--- config.mk ---
export PLATFORM = asap7
export DESIGN_NAME = ring_counter_param
export DESIGN_NICKNAME = d
export VERILOG_FILES = /design/src/rtl/ring_counter_pkg.sv /design/src/rtl/ring_step_prescaler.sv /design/src/rtl/ring_counter_param.sv
export SDC_FILE = /design/constraint.sdc
export NUM_CORES = 1
export LEC_CHECK = 0
export ABC_AREA = 1
export BUFFER_PORTS_ARGS = -buffer_cell BUFx4_ASAP7_75t_R
export CORE_MARGIN = 1
export CORE_UTILIZATION = 53
export CORNER = TC
export DETAILED_ROUTE_END_ITERATION = 8
export GPL_TIMING_DRIVEN = 1
export MAX_ROUTING_LAYER = M5
export PLACE_DENSITY = 0.8
export SLEW_MARGIN = 20
export SYNTH_ARGS = -nofsm -noshare
export SYNTH_HDL_FRONTEND = slang
export SYNTH_SLANG_ARGS = --single-unit
--- constraint.sdc ---
# times in ps, capacitances in fF
create_clock -name CLK -period 195 [get_ports CLK]
set_input_delay 9.75 -clock CLK [delete_from_list [all_inputs] [get_ports CLK]]
set_output_delay 9.75 -clock CLK [all_outputs]
set_load 2 [all_outputs]
--- src/rtl/ring_counter_pkg.sv ---
// Shared constants and the pattern-advance function for the ring/Johnson counter.
package ring_counter_pkg;

  localparam logic MODE_RING    = 1'b0;
  localparam logic MODE_JOHNSON = 1'b1;
  localparam logic DIR_LEFT     = 1'b0;
  localparam logic DIR_RIGHT    = 1'b1;

  // Widest counter the function supports; callers zero-extend into this.
  localparam int MAX_WIDTH = 32;

  // Advance a WIDTH-bit pattern (held in the low bits of state) by one step.
  // Ring mode feeds the outgoing end bit back unchanged, Johnson inverts it.
  function automatic logic [MAX_WIDTH-1:0] next_pattern(
    input logic [MAX_WIDTH-1:0] state,
    input logic                 mode,
    input logic                 dir,
    input int                   width
  );
    logic [MAX_WIDTH-1:0] nxt;
    logic                 fb;
    nxt = {MAX_WIDTH{1'b0}};
    fb  = 1'b0;
    if (dir == DIR_LEFT) begin
      fb = state[width-1] ^ (mode == MODE_JOHNSON);
      for (int i = 0; i < MAX_WIDTH; i++) begin
        if (i == 0) begin
          nxt[i] = fb;
        end else if (i < width) begin
          nxt[i] = state[i-1];
        end else begin
          nxt[i] = 1'b0;
        end
      end
    end else begin
      fb = state[0] ^ (mode == MODE_JOHNSON);
      for (int i = 0; i < MAX_WIDTH; i++) begin
        if (i == width - 1) begin
          nxt[i] = fb;
        end else if (i < width - 1) begin
          nxt[i] = state[i+1];
        end else begin
          nxt[i] = 1'b0;
        end
      end
    end
    return nxt;
  endfunction

endpackage

--- src/rtl/ring_step_prescaler.sv ---
// Step prescaler: qualifies one enabled cycle out of every PRESCALE.
// With PRESCALE=1 the count register never leaves zero and TICK reduces to EN.
module ring_step_prescaler
  import ring_counter_pkg::*;
#(
  parameter int PRESCALE = 1
) (
  input  logic CLK,
  input  logic RST,
  input  logic EN,
  input  logic CLR,
  output logic TICK
);

  localparam int CNT_W = (PRESCALE > 1) ? $clog2(PRESCALE) : 1;
  localparam logic [CNT_W-1:0] LAST = CNT_W'(PRESCALE - 1);

  logic [CNT_W-1:0] count_r;
  logic             at_last_s;

  // Terminal-count decode and step qualifier.
  always_comb begin
    at_last_s = (count_r == LAST);
    TICK      = EN & at_last_s;
  end

  // Prescale count: cleared by reset or load, frozen while EN is low.
  always_ff @(posedge CLK) begin
    if (RST) begin
      count_r <= {CNT_W{1'b0}};
    end else if (CLR) begin
      count_r <= {CNT_W{1'b0}};
    end else if (EN) begin
      if (at_last_s) begin
        count_r <= {CNT_W{1'b0}};
      end else begin
        count_r <= count_r + CNT_W'(1);
      end
    end else begin
      count_r <= count_r;
    end
  end

endmodule

--- src/rtl/ring_counter_param.sv ---
// Parametrised ring/Johnson counter with prescaler, period-wrap pulse and
// all-zero ring lockup recovery. All outputs come straight from registers.
module ring_counter_param
  import ring_counter_pkg::*;
#(
  parameter int               WIDTH    = 4,
  parameter int               PRESCALE = 1,
  parameter logic [WIDTH-1:0] SEED     = WIDTH'(1)
) (
  input  logic             CLK,
  input  logic             RST,
  input  logic             EN,
  input  logic             LOAD,
  input  logic [WIDTH-1:0] D,
  input  logic             MODE,
  input  logic             DIR,
  output logic [WIDTH-1:0] LED,
  output logic             WRAP,
  output logic             ERR
);

  localparam int CNT_W = $clog2(2 * WIDTH);
  localparam logic [CNT_W-1:0] RING_LAST    = CNT_W'(WIDTH - 1);
  localparam logic [CNT_W-1:0] JOHNSON_LAST = CNT_W'(2 * WIDTH - 1);

  logic [WIDTH-1:0] led_r;
  logic             wrap_r;
  logic             err_r;
  logic [CNT_W-1:0] step_cnt_r;
  logic             mode_r;

  logic             tick_s;
  logic             step_s;
  logic             mode_chg_s;
  logic             zero_s;
  logic [CNT_W-1:0] last_s;
  logic [WIDTH-1:0] next_s;

  ring_step_prescaler #(
    .PRESCALE (PRESCALE)
  ) u_prescaler (
    .CLK  (CLK),
    .RST  (RST),
    .EN   (EN),
    .CLR  (LOAD),
    .TICK (tick_s)
  );

  // Step qualification, mode-change detect, period end and next pattern.
  always_comb begin
    step_s     = tick_s & ~LOAD;
    mode_chg_s = (MODE != mode_r);
    zero_s     = (led_r == {WIDTH{1'b0}});
    if (MODE == MODE_JOHNSON) begin
      last_s = JOHNSON_LAST;
    end else begin
      last_s = RING_LAST;
    end
    next_s = WIDTH'(next_pattern(MAX_WIDTH'(led_r), MODE, DIR, WIDTH));
  end

  // Pattern, step count and pulse registers; RST over LOAD over step.
  always_ff @(posedge CLK) begin
    mode_r <= MODE;
    if (RST) begin
      led_r      <= SEED;
      wrap_r     <= 1'b0;
      err_r      <= 1'b0;
      step_cnt_r <= {CNT_W{1'b0}};
    end else if (LOAD) begin
      led_r      <= D;
      wrap_r     <= 1'b0;
      err_r      <= 1'b0;
      step_cnt_r <= {CNT_W{1'b0}};
    end else if (step_s) begin
      if ((MODE == MODE_RING) && zero_s) begin
        // Ring lockup: reseed, flag it, restart the period without a wrap.
        led_r      <= SEED;
        wrap_r     <= 1'b0;
        err_r      <= 1'b1;
        step_cnt_r <= {CNT_W{1'b0}};
      end else begin
        led_r <= next_s;
        err_r <= 1'b0;
        if (mode_chg_s) begin
          wrap_r     <= 1'b0;
          step_cnt_r <= {CNT_W{1'b0}};
        end else if (step_cnt_r == last_s) begin
          wrap_r     <= 1'b1;
          step_cnt_r <= {CNT_W{1'b0}};
        end else begin
          wrap_r     <= 1'b0;
          step_cnt_r <= step_cnt_r + CNT_W'(1);
        end
      end
    end else begin
      led_r  <= led_r;
      wrap_r <= 1'b0;
      err_r  <= 1'b0;
      if (mode_chg_s) begin
        step_cnt_r <= {CNT_W{1'b0}};
      end else begin
        step_cnt_r <= step_cnt_r;
      end
    end
  end

  assign LED  = led_r;
  assign WRAP = wrap_r;
  assign ERR  = err_r;

endmodule

# [Word-level counts from Yosys, hierarchy flattened]
# Index checks and enable logic that the tools add are counted.
# W data, S select, Z words.
[totals] reg_bits=11 latch_bits=0 mem_bits_rw=0 rom_bits=0 in_bits=10 output_inout_bits=6 mem_count=0
[classes] n_addsub=2 multipliers=0 n_div=0 n_lt_le_gt_ge=0 eq_ne=2 shift=0 n_mux=13 bitwise=8 reduce_logical=7
[ops] operator="$mux W3" n=6
[ops] operator="$mux W4" n=4
[ops] operator="$reduce_or A5 Y1" n=1
[ops] operator="$logic_not A4 Y1" n=1
[ops] operator="$not A1 Y1" n=4
[ops] operator="$reduce_bool A2 Y1" n=2
[ops] operator="$add A3 B1 Y3 const B" n=1
[ops] operator="$eq A3 B3 Y1" n=1
[ops] operator="$mux W1" n=3
[ops] operator="$reduce_or A3 Y1" n=1
[ops] operator="$and A1 B1 Y1" n=2
[ops] operator="$reduce_or A2 Y1" n=1
[ops] operator="$xor A1 B1 Y1" n=2
[ops] operator="$add A1 B1 Y1 const B" n=1
[ops] operator="$logic_and A1 B1 Y1" n=1
[ops] operator="$ne A1 B1 Y1" n=1

# [Logic depth before layout (Yosys ltp)]
# Gate-level depths: netlist (run 1).
[logic_depth] ltp_word=6 ltp_mapped=6 mapped_depth_nobuf=6

# [Cells and area by module]
# Synthesis (run 1) repeated with hierarchy kept, for this count alone.
[hier_totals] cells_unflattened=85 area_unflattened_um2=10.104
[by_module_without_submodules] mod="ring_counter_param" instances=1 cells_each=84 area_each_um2=10.031 seq_area_each_um2=2.916
[by_module_without_submodules] mod="ring_step_prescaler" instances=1 cells_each=1 area_each_um2=0.073 seq_area_each_um2=0.000

# [Worst setup path before layout (run 1)]
# No wires, ideal clock.
[synth_timing] path_kind="register to register" startpoint="register led_r[0], in the netlist LED[0]" endpoint="register wrap_r, in the netlist WRAP" setup_time_ps=20.5 arrival_ps=151.5 path_slack_ps=23.0 path_stages_with_launch=5 period_less_slack_ps=172.0 cell_sequence="DFFHQNx1 -> INVx2 -> NOR2x1 -> NAND2x2 -> AND4x2"
[synth_between] elab_chain_cells=3
[synth_rtl] item="start: declaration" line="ring_counter_param.sv:26" rtl="logic [WIDTH-1:0] led_r;"
[synth_rtl] item="start signal: assignment" line="ring_counter_param.sv:83" rtl="led_r <= next_s;"
[synth_rtl] item="start signal: assignment" line="ring_counter_param.sv:97" rtl="led_r <= led_r;"
[synth_rtl] item="$logic_not A4 Y1" line="ring_counter_param.sv:53" rtl="zero_s = (led_r == {WIDTH{1'b0}});"
[synth_rtl] item="$logic_and A1 B1 Y1" line="ring_counter_param.sv:76" rtl="if ((MODE == MODE_RING) && zero_s) begin"
[synth_rtl] item="$reduce_or A5 Y1 (no source line)"
[synth_rtl] item="end signal: assignment" line="ring_counter_param.sv:72" rtl="wrap_r <= 1'b0;"
[synth_rtl] item="end signal: assignment" line="ring_counter_param.sv:79" rtl="wrap_r <= 1'b0;"
[synth_rtl] item="end signal: assignment" line="ring_counter_param.sv:86" rtl="wrap_r <= 1'b0;"
[synth_rtl] item="end: declaration" line="ring_counter_param.sv:27" rtl="logic wrap_r;"
# Every way passes these cells.
# A chain may end at the register's enable or synchronous reset.

# [Worst setup path after layout (run 1)]
[layout_timing] startpoint="register led_r[3], in the netlist LED[3]" endpoint="register wrap_r, in the netlist WRAP"
# Same word-level chain as after synthesis.

==> results of run 1 <==
-- tightest hold or removal path: stages --
cell,delay (ps)
BUFx4,22
AOI21x1,12
AOI21x1,10
-- sequential cells by signal, summed over array words and instances (netlist names) --
name        flops
LED             4
step_cnt_r      3
ERR             1
WRAP            1
mode_r          1
-- layer usage --
layer | GRT usage | vias to the layer above | wire length (µm)
M7 | - | - | 0
M6 | - | 0 | 0
M5 | 0.0200 | 0 | 8
M4 | 0.0289 | 13 | 13
M3 | 0.106 | 35 | 78
M2 | 0.122 | 342 | 61
M1 | - | 290 | -
-- kinds of logic after synthesis --
| family | after synthesis | synth area share |
|---|---|---|
| simple gates | 28 | 0.290 |
| compound gates | 19 | 0.225 |
| buf+inv | 19 | 0.124 |
| flops | 10 | 0.295 |
| xor+xnor | 4 | 0.0663 |
-- worst min path at each step --
stage	end	depth (start not counted)	start
global placement	mode_r	1	MODE
finish	LED[3]	3	D[3]
detailed placement	mode_r	1	MODE
CTS	LED[1]	3	D[1]
global route	LED[3]	3	D[3]
floorplan	mode_r	0	MODE
-- what timing repair did --
item | CTS | global route
hold buffers | 2 | 2
setup buffers | 0 | 0
endpoints found under the hold margin | 4 | 2
-- synthesized netlist by cell type, drive strengths merged --
master	count
AND2	1
AND3	6
AND4	1
AOI21	9
AOI211	1
BUF	4
DFFHQN	10
INV	15
NAND2	9
NAND3	2
NOR2	7
NOR3	1
OA21	3
OAI21	6
OR3	1
XNOR2	2
XOR2	2
-- cell type report --
type	instances	area share
Timing Repair Buffer	20	0.153
Clock buffer	3	0.0176
Sequential cell	10	0.234
Inverter	15	0.0621
Multi-Input combinational cell	51	0.463
Tap cell	30	0.0703
-- through the flow --
stage | power [µW] | cells | hold slack [ps] | cell area [µm²] | setup slack (ps)
3_3_place_gp | 104 | 122 | 31.6 | 11.9 | 19.8
5_1_grt | 142 | 129 | 0.713 | 12.5 | 15.4
4_1_cts | 138 | 127 | 0.366 | 12.3 | 22.3
6_report | 138 | 129 | 1.98 | 12.5 | 22.3
3_5_place_dp | 104 | 122 | 31.5 | 11.9 | 19.3
2_1_floorplan | 95.7 | 80 | -0.856 | 9.90 | 23.0
-- power groups by stage --
stage | Clock (µW) | Combinational (µW) | Sequential [µW]
after global placement | 0 | 37.0 | 67.0
after CTS | 35.0 | 37.9 | 65.0
after floorplan | 0 | 28.7 | 67.0
after global routing | 37.0 | 40.2 | 65.1
after detailed placement | 0 | 37.3 | 67.1
final | 34.4 | 38.5 | 65.0
==> summary.txt, run 1 <==
Floorplan
  • Chip width: 6.32 µm
  • Die Ht: 6.32 µm
  • Core Area: 17.3 µm²
  • Starting Density: 0.573
  • # rows: 15
  • Ports: 16
  • Die area: 40.0 µm²

Timing
  • Worst Skew: 1.95 ps
  • Setup TNS: 0 ps
  • Fin crit share: 0.886
  • Hold Violations, Final: 0
  • Min Tclk post-route: 173 ps
  • Worst slew pin tran: 44.5 ps
  • Relative slew slack: 0.861
  • Final Max Slew Viols: 0
  • Fmax: 5790 MHz
  • Final setup vio count: 0
  • Unrepaired setup endpoints after global routing: no

Setup path
  • FF-to-FF Start: LED[3]
  • Critical path endpoint: WRAP
  • Crit path DAT: 199 ps
  • Worst Setup Start Kind: flop
  • Data required time at the worst endpoint: 222 ps
  • Setup crit start: LED[3]
  • Worst path slowest cell: DFFHQNx1
  • Critical path class: flop to flop
  • CP peak stage delay: 63 ps
  • Largest fanout on the critical path: 5
  • WP buf/inv: 1
  • CP top delay family: simple AND/OR/NAND/NOR gates
  • Worst-path cell chain: INVx2 -> NOR2x1 -> NAND2x2 -> AND4x2
  • R2R Setup Slk: 22 ps
  • Levels on crit path: 4
  • RR Endpoint: WRAP
  • Worst reg2reg path depth: 4
  • CP endpoint kind: flop

Pwr
  • Pwr dens: 11,100 nW/µm²
  • Reg power frac: 0.471
  • P_leak: 0.0104 µW
  • Sw frac: 0.300
  • Worst IR drop on VDD: 3920 µV
  • Comb pwr share: 0.279
  • Int Pwr: 96.5 µW
  • Switching Power: 41.4 µW
  • Clk pwr share: 0.250

Synth
  • Mapped Cells: 80
  • Main area contributors after synthesis: DFFHQNx1 29%, AOI21x1 11%, NAND2x1 7.1%, OAI21x1 7.1%, AND3x1 5.3%
  • Top cell type's share of synthesized area: 0.295
  • Yosys top cell by area: DFFHQNx1
  • Flops & latches, synth: 10
  • Sequential area share after synthesis: 0.295
  • Synthesized area per cell: 0.124 µm²
  • Synth warn: 1
  • Post-synth cell types: 24
  • Syn_nets: 90
  • Cell Area, Synth: 9.90 µm²

CTS
  • Clock transition at the registers of the reported paths: 17 ps
  • Root buf cell: BUFx2
  • Clk Latency, worst-skew pair: 38 ps
  • CTS Buf Count: 3
  • CTS tree: done
  • H-tree depth: 1
  • CTS resizes: 0
  • Maximum clock path buffer count: 2
  • TritonCTS Sinks: 10

Cells and area
  • Share of cells above drive strength 1: 0.384
  • ANT cells: 0
  • Multi-input gate area: 5.76 µm²
  • Final Net Count: 111
  • Layout Utilization: 0.721
  • Synth-to-Final Area Change: 25.8%
  • Commonest non-fill, non-tap cell in the layout: BUFx4
  • FF+latch area: 2.92 µm²
  • Most frequent cells in the layout: 15 x BUFx4, 11 x INVx1, 10 x DFFHQNx1, 9 x AOI21x1, 8 x NAND2x1
  • Filler Cell Count: 99

Detailed routing
  • DR pass1 iterations: 2
  • Post-DRT Antenna Nets: 0
  • Drt total wl: 161 µm
  • Via count: 680
  • Avg Vias per Cell: 5.27
  • Starting DRT DRC Count: 14
  • Drt wl/cell: 1.25 µm
  • # DRC: 0

Global route
  • Grt total ovfl: 0
  • GRT Total Usage: 0.0734
  • First-pass GRT wire length: 285 µm
  • Pin count of the biggest net entering global routing: 8
  • Vias in the first global route: 694

Place
  • Buffers on Ports: 15
  • DP Wirelength: 134 µm
  • GPL Wtd Cong: 0.511

Worst hold path
  • Min-delay worst type: input port to flop

Status
  • Status: completed

Job
  • Max cap viols: 0
Note: power is estimated with default switching activity, not from simulation.
==> run 2: changes to the inputs <==
CORE_UTILIZATION = 30   (was 53)
PLACE_DENSITY = 0.52   (was 0.8)
SKIP_CTS_REPAIR_TIMING = 1   (was not set)
==> summary.txt, run 2 (synthesis results as in run 1) <==
Timing
  • Setup TNS: 0 ps (unchanged)
  • Unrepaired setup endpoints after global routing: no
  • Relative slew slack: 0.855 (-0.00567)
  • Fin crit share: 0.897 (+0.0112)
  • Fmax: 5720 MHz (-1.2%)
  • Worst Skew: 2.78 ps (+0.833 ps)
  • Final setup vio count: 0 (unchanged)
  • Final Max Slew Viols: 0 (unchanged)
  • WHS: 2.48 ps (+0.502 ps)
  • Hold Violations, Final: 0 (unchanged)
  • Worst slew pin tran: 46.4 ps (+1.82 ps)
  • Min Tclk post-route: 175 ps (+2.19 ps)

Floorplan
  • Starting Density: 0.323 (-0.250)
  • Core Area: 30.6 µm² (+77%)
  • Ports: 16 (unchanged)
  • Chip width: 7.74 µm (+23%)
  • # rows: 20 (+5)
  • Die area: 60.0 µm² (+50%)
  • Die Ht: 7.74 µm (+23%)

Pwr
  • P_leak: 0.0107 µW (+3.5%)
  • Total chip power: 152 µW (+10%)
  • Pwr dens: 11,600 nW/µm² (+4.9%)
  • Worst IR drop on VDD: 4200 µV (+7.2%)

Detailed routing
  • DR pass1 iterations: 2 (unchanged)
  • Post-DRT Antenna Nets: 0 (unchanged)
  • Avg Vias per Cell: 4.87 (-7.7%)
  • Starting DRT DRC Count: 32 (+18)
  • M4 WL post-DR: 8 µm (-38%)
  • Drt wl/cell: 1.13 µm (-9.8%)
  • DRT M2 WL: 63 µm (+3.3%)
  • Via count: 696 (+2.4%)
  • # DRC: 0 (unchanged)
  • M3 WL: 78 µm (unchanged)
  • Drt total wl: 161 µm (unchanged)

Cells and area
  • Finished layout cell area: 13.1 µm² (+5.0%)
  • Multi-input gate area: 5.76 µm² (unchanged)
  • Commonest non-fill, non-tap cell in the layout: BUFx4
  • Most frequent cells in the layout: 15 x BUFx4, 11 x INVx1, 10 x DFFHQNx1, 10 x BUFx2, 9 x AOI21x1
  • Final Net Count: 114 (+2.7%)
  • Largest register FFs: 4 (unchanged)
  • FF+latch area: 2.92 µm² (unchanged)
  • ANT cells: 0 (unchanged)
  • Filler Cell Count: 166 (+68%)
  • Share of cells above drive strength 1: 0.408 (+0.0239)
  • Layout Utilization: 0.427 (-0.294)
  • Synth-to-Final Area Change: 32.1%

Global route
  • Grt peak-use layer: M2
  • GRT Total Usage: 0.0502 (-0.0233)
  • Pin count of the biggest net entering global routing: 8 (unchanged)
  • GR Util M3: 0.0671 (-0.0392)
  • M2 usage: 0.0821 (-0.0394)
  • First-pass GRT wire length: 288 µm (+1.1%)
  • Vias in the first global route: 685 (-1.3%)
  • Grt M4 use: 0.0161 (-0.0127)
  • Grt total ovfl: 0 (unchanged)

Place
  • Placed instance area: 12.2 µm² (+2.4%)
  • GPL Wtd Cong: 0.478 (-6.4%)
  • DP Wirelength: 136 µm (+1.6%)
  • Buffers on Ports: 15 (unchanged)

CTS
  • CTS Buf Count: 3 (unchanged)
  • CTS tree: done
  • TritonCTS Sinks: 10 (unchanged)
  • Clock transition at the registers of the reported paths: 22 ps (+4 ps)
  • Clk Latency, worst-skew pair: 41 ps (+2 ps)
  • Maximum clock path buffer count: 2 (unchanged)
  • H-tree depth: 1 (unchanged)
  • Root buf cell: BUFx2

Setup path
  • Worst Setup Start Kind: flop
  • CP endpoint kind: flop
  • Critical path class: flop to flop
  • Data required time at the worst endpoint: 223 ps (+2 ps)
  • Crit path DAT: 203 ps (+4 ps)
  • Largest fanout on the critical path: 5 (unchanged)

Status
  • Status: completed

Worst hold path
  • Min-delay worst type: input port to flop

Job
  • Max cap viols: 0 (unchanged)
==> run 2: worst paths after layout <==
check / startpoint / endpoint / slack (ps) / cells past startpoint
worst max-delay path: LED[3] / WRAP / 20 / 4
worst min-delay path: RST / LED[2] / 2 / 3
worst max register to register: LED[3] / WRAP / 20 / 4
worst min register to register: step_cnt_r[0] / step_cnt_r[0] / 76 / 3
==> run 2: metal layers <==
| metal | vias up | share of wire |
|---|---|---|
| M7 | - | 0 |
| M6 | 0 | 0 |
| M5 | 0 | 0.062 |
| M4 | 16 | 0.050 |
| M3 | 27 | 0.48 |
| M2 | 356 | 0.39 |
| M1 | 297 | - |
==> run 2: critical path: stages (launching register included) <==
cell and delay, ps:
DFFHQNx1 65, INVx2 18, NOR2x1 17, NAND2x2 24
AND4x2 38
==> run 2: final cells by class <==
type	count	share of cell area
multi-input combinational	51	0.440
sequential	10	0.223
inverter	15	0.0591
clock buffer	4	0.0256
timing repair buffer	23	0.163
tap	40	0.0892
==> run 2: stage by stage <==
| step | cells | setup slack [ps] |
|---|---|---|
| floorplan | 80 | 23.0 |
| global placement | 132 | 18.6 |
| detailed placement | 132 | 19.4 |
| CTS | 136 | 19.8 |
| global route | 143 | 14.0 |
| finish | 143 | 20.1 |
==> run 2: power by group <==
| part | total (µW) | leakage (µW) | internal [µW] | switching (µW) |
|---|---|---|---|---|
| clock network | 47.7 | 0.000341 | 25.1 | 22.7 |
| logic | 39.6 | 0.00815 | 18.3 | 21.2 |
| registers | 64.7 | 0.00223 | 62.8 | 1.83 |
| total | 152 | 0.0107 | 106 | 45.7 |
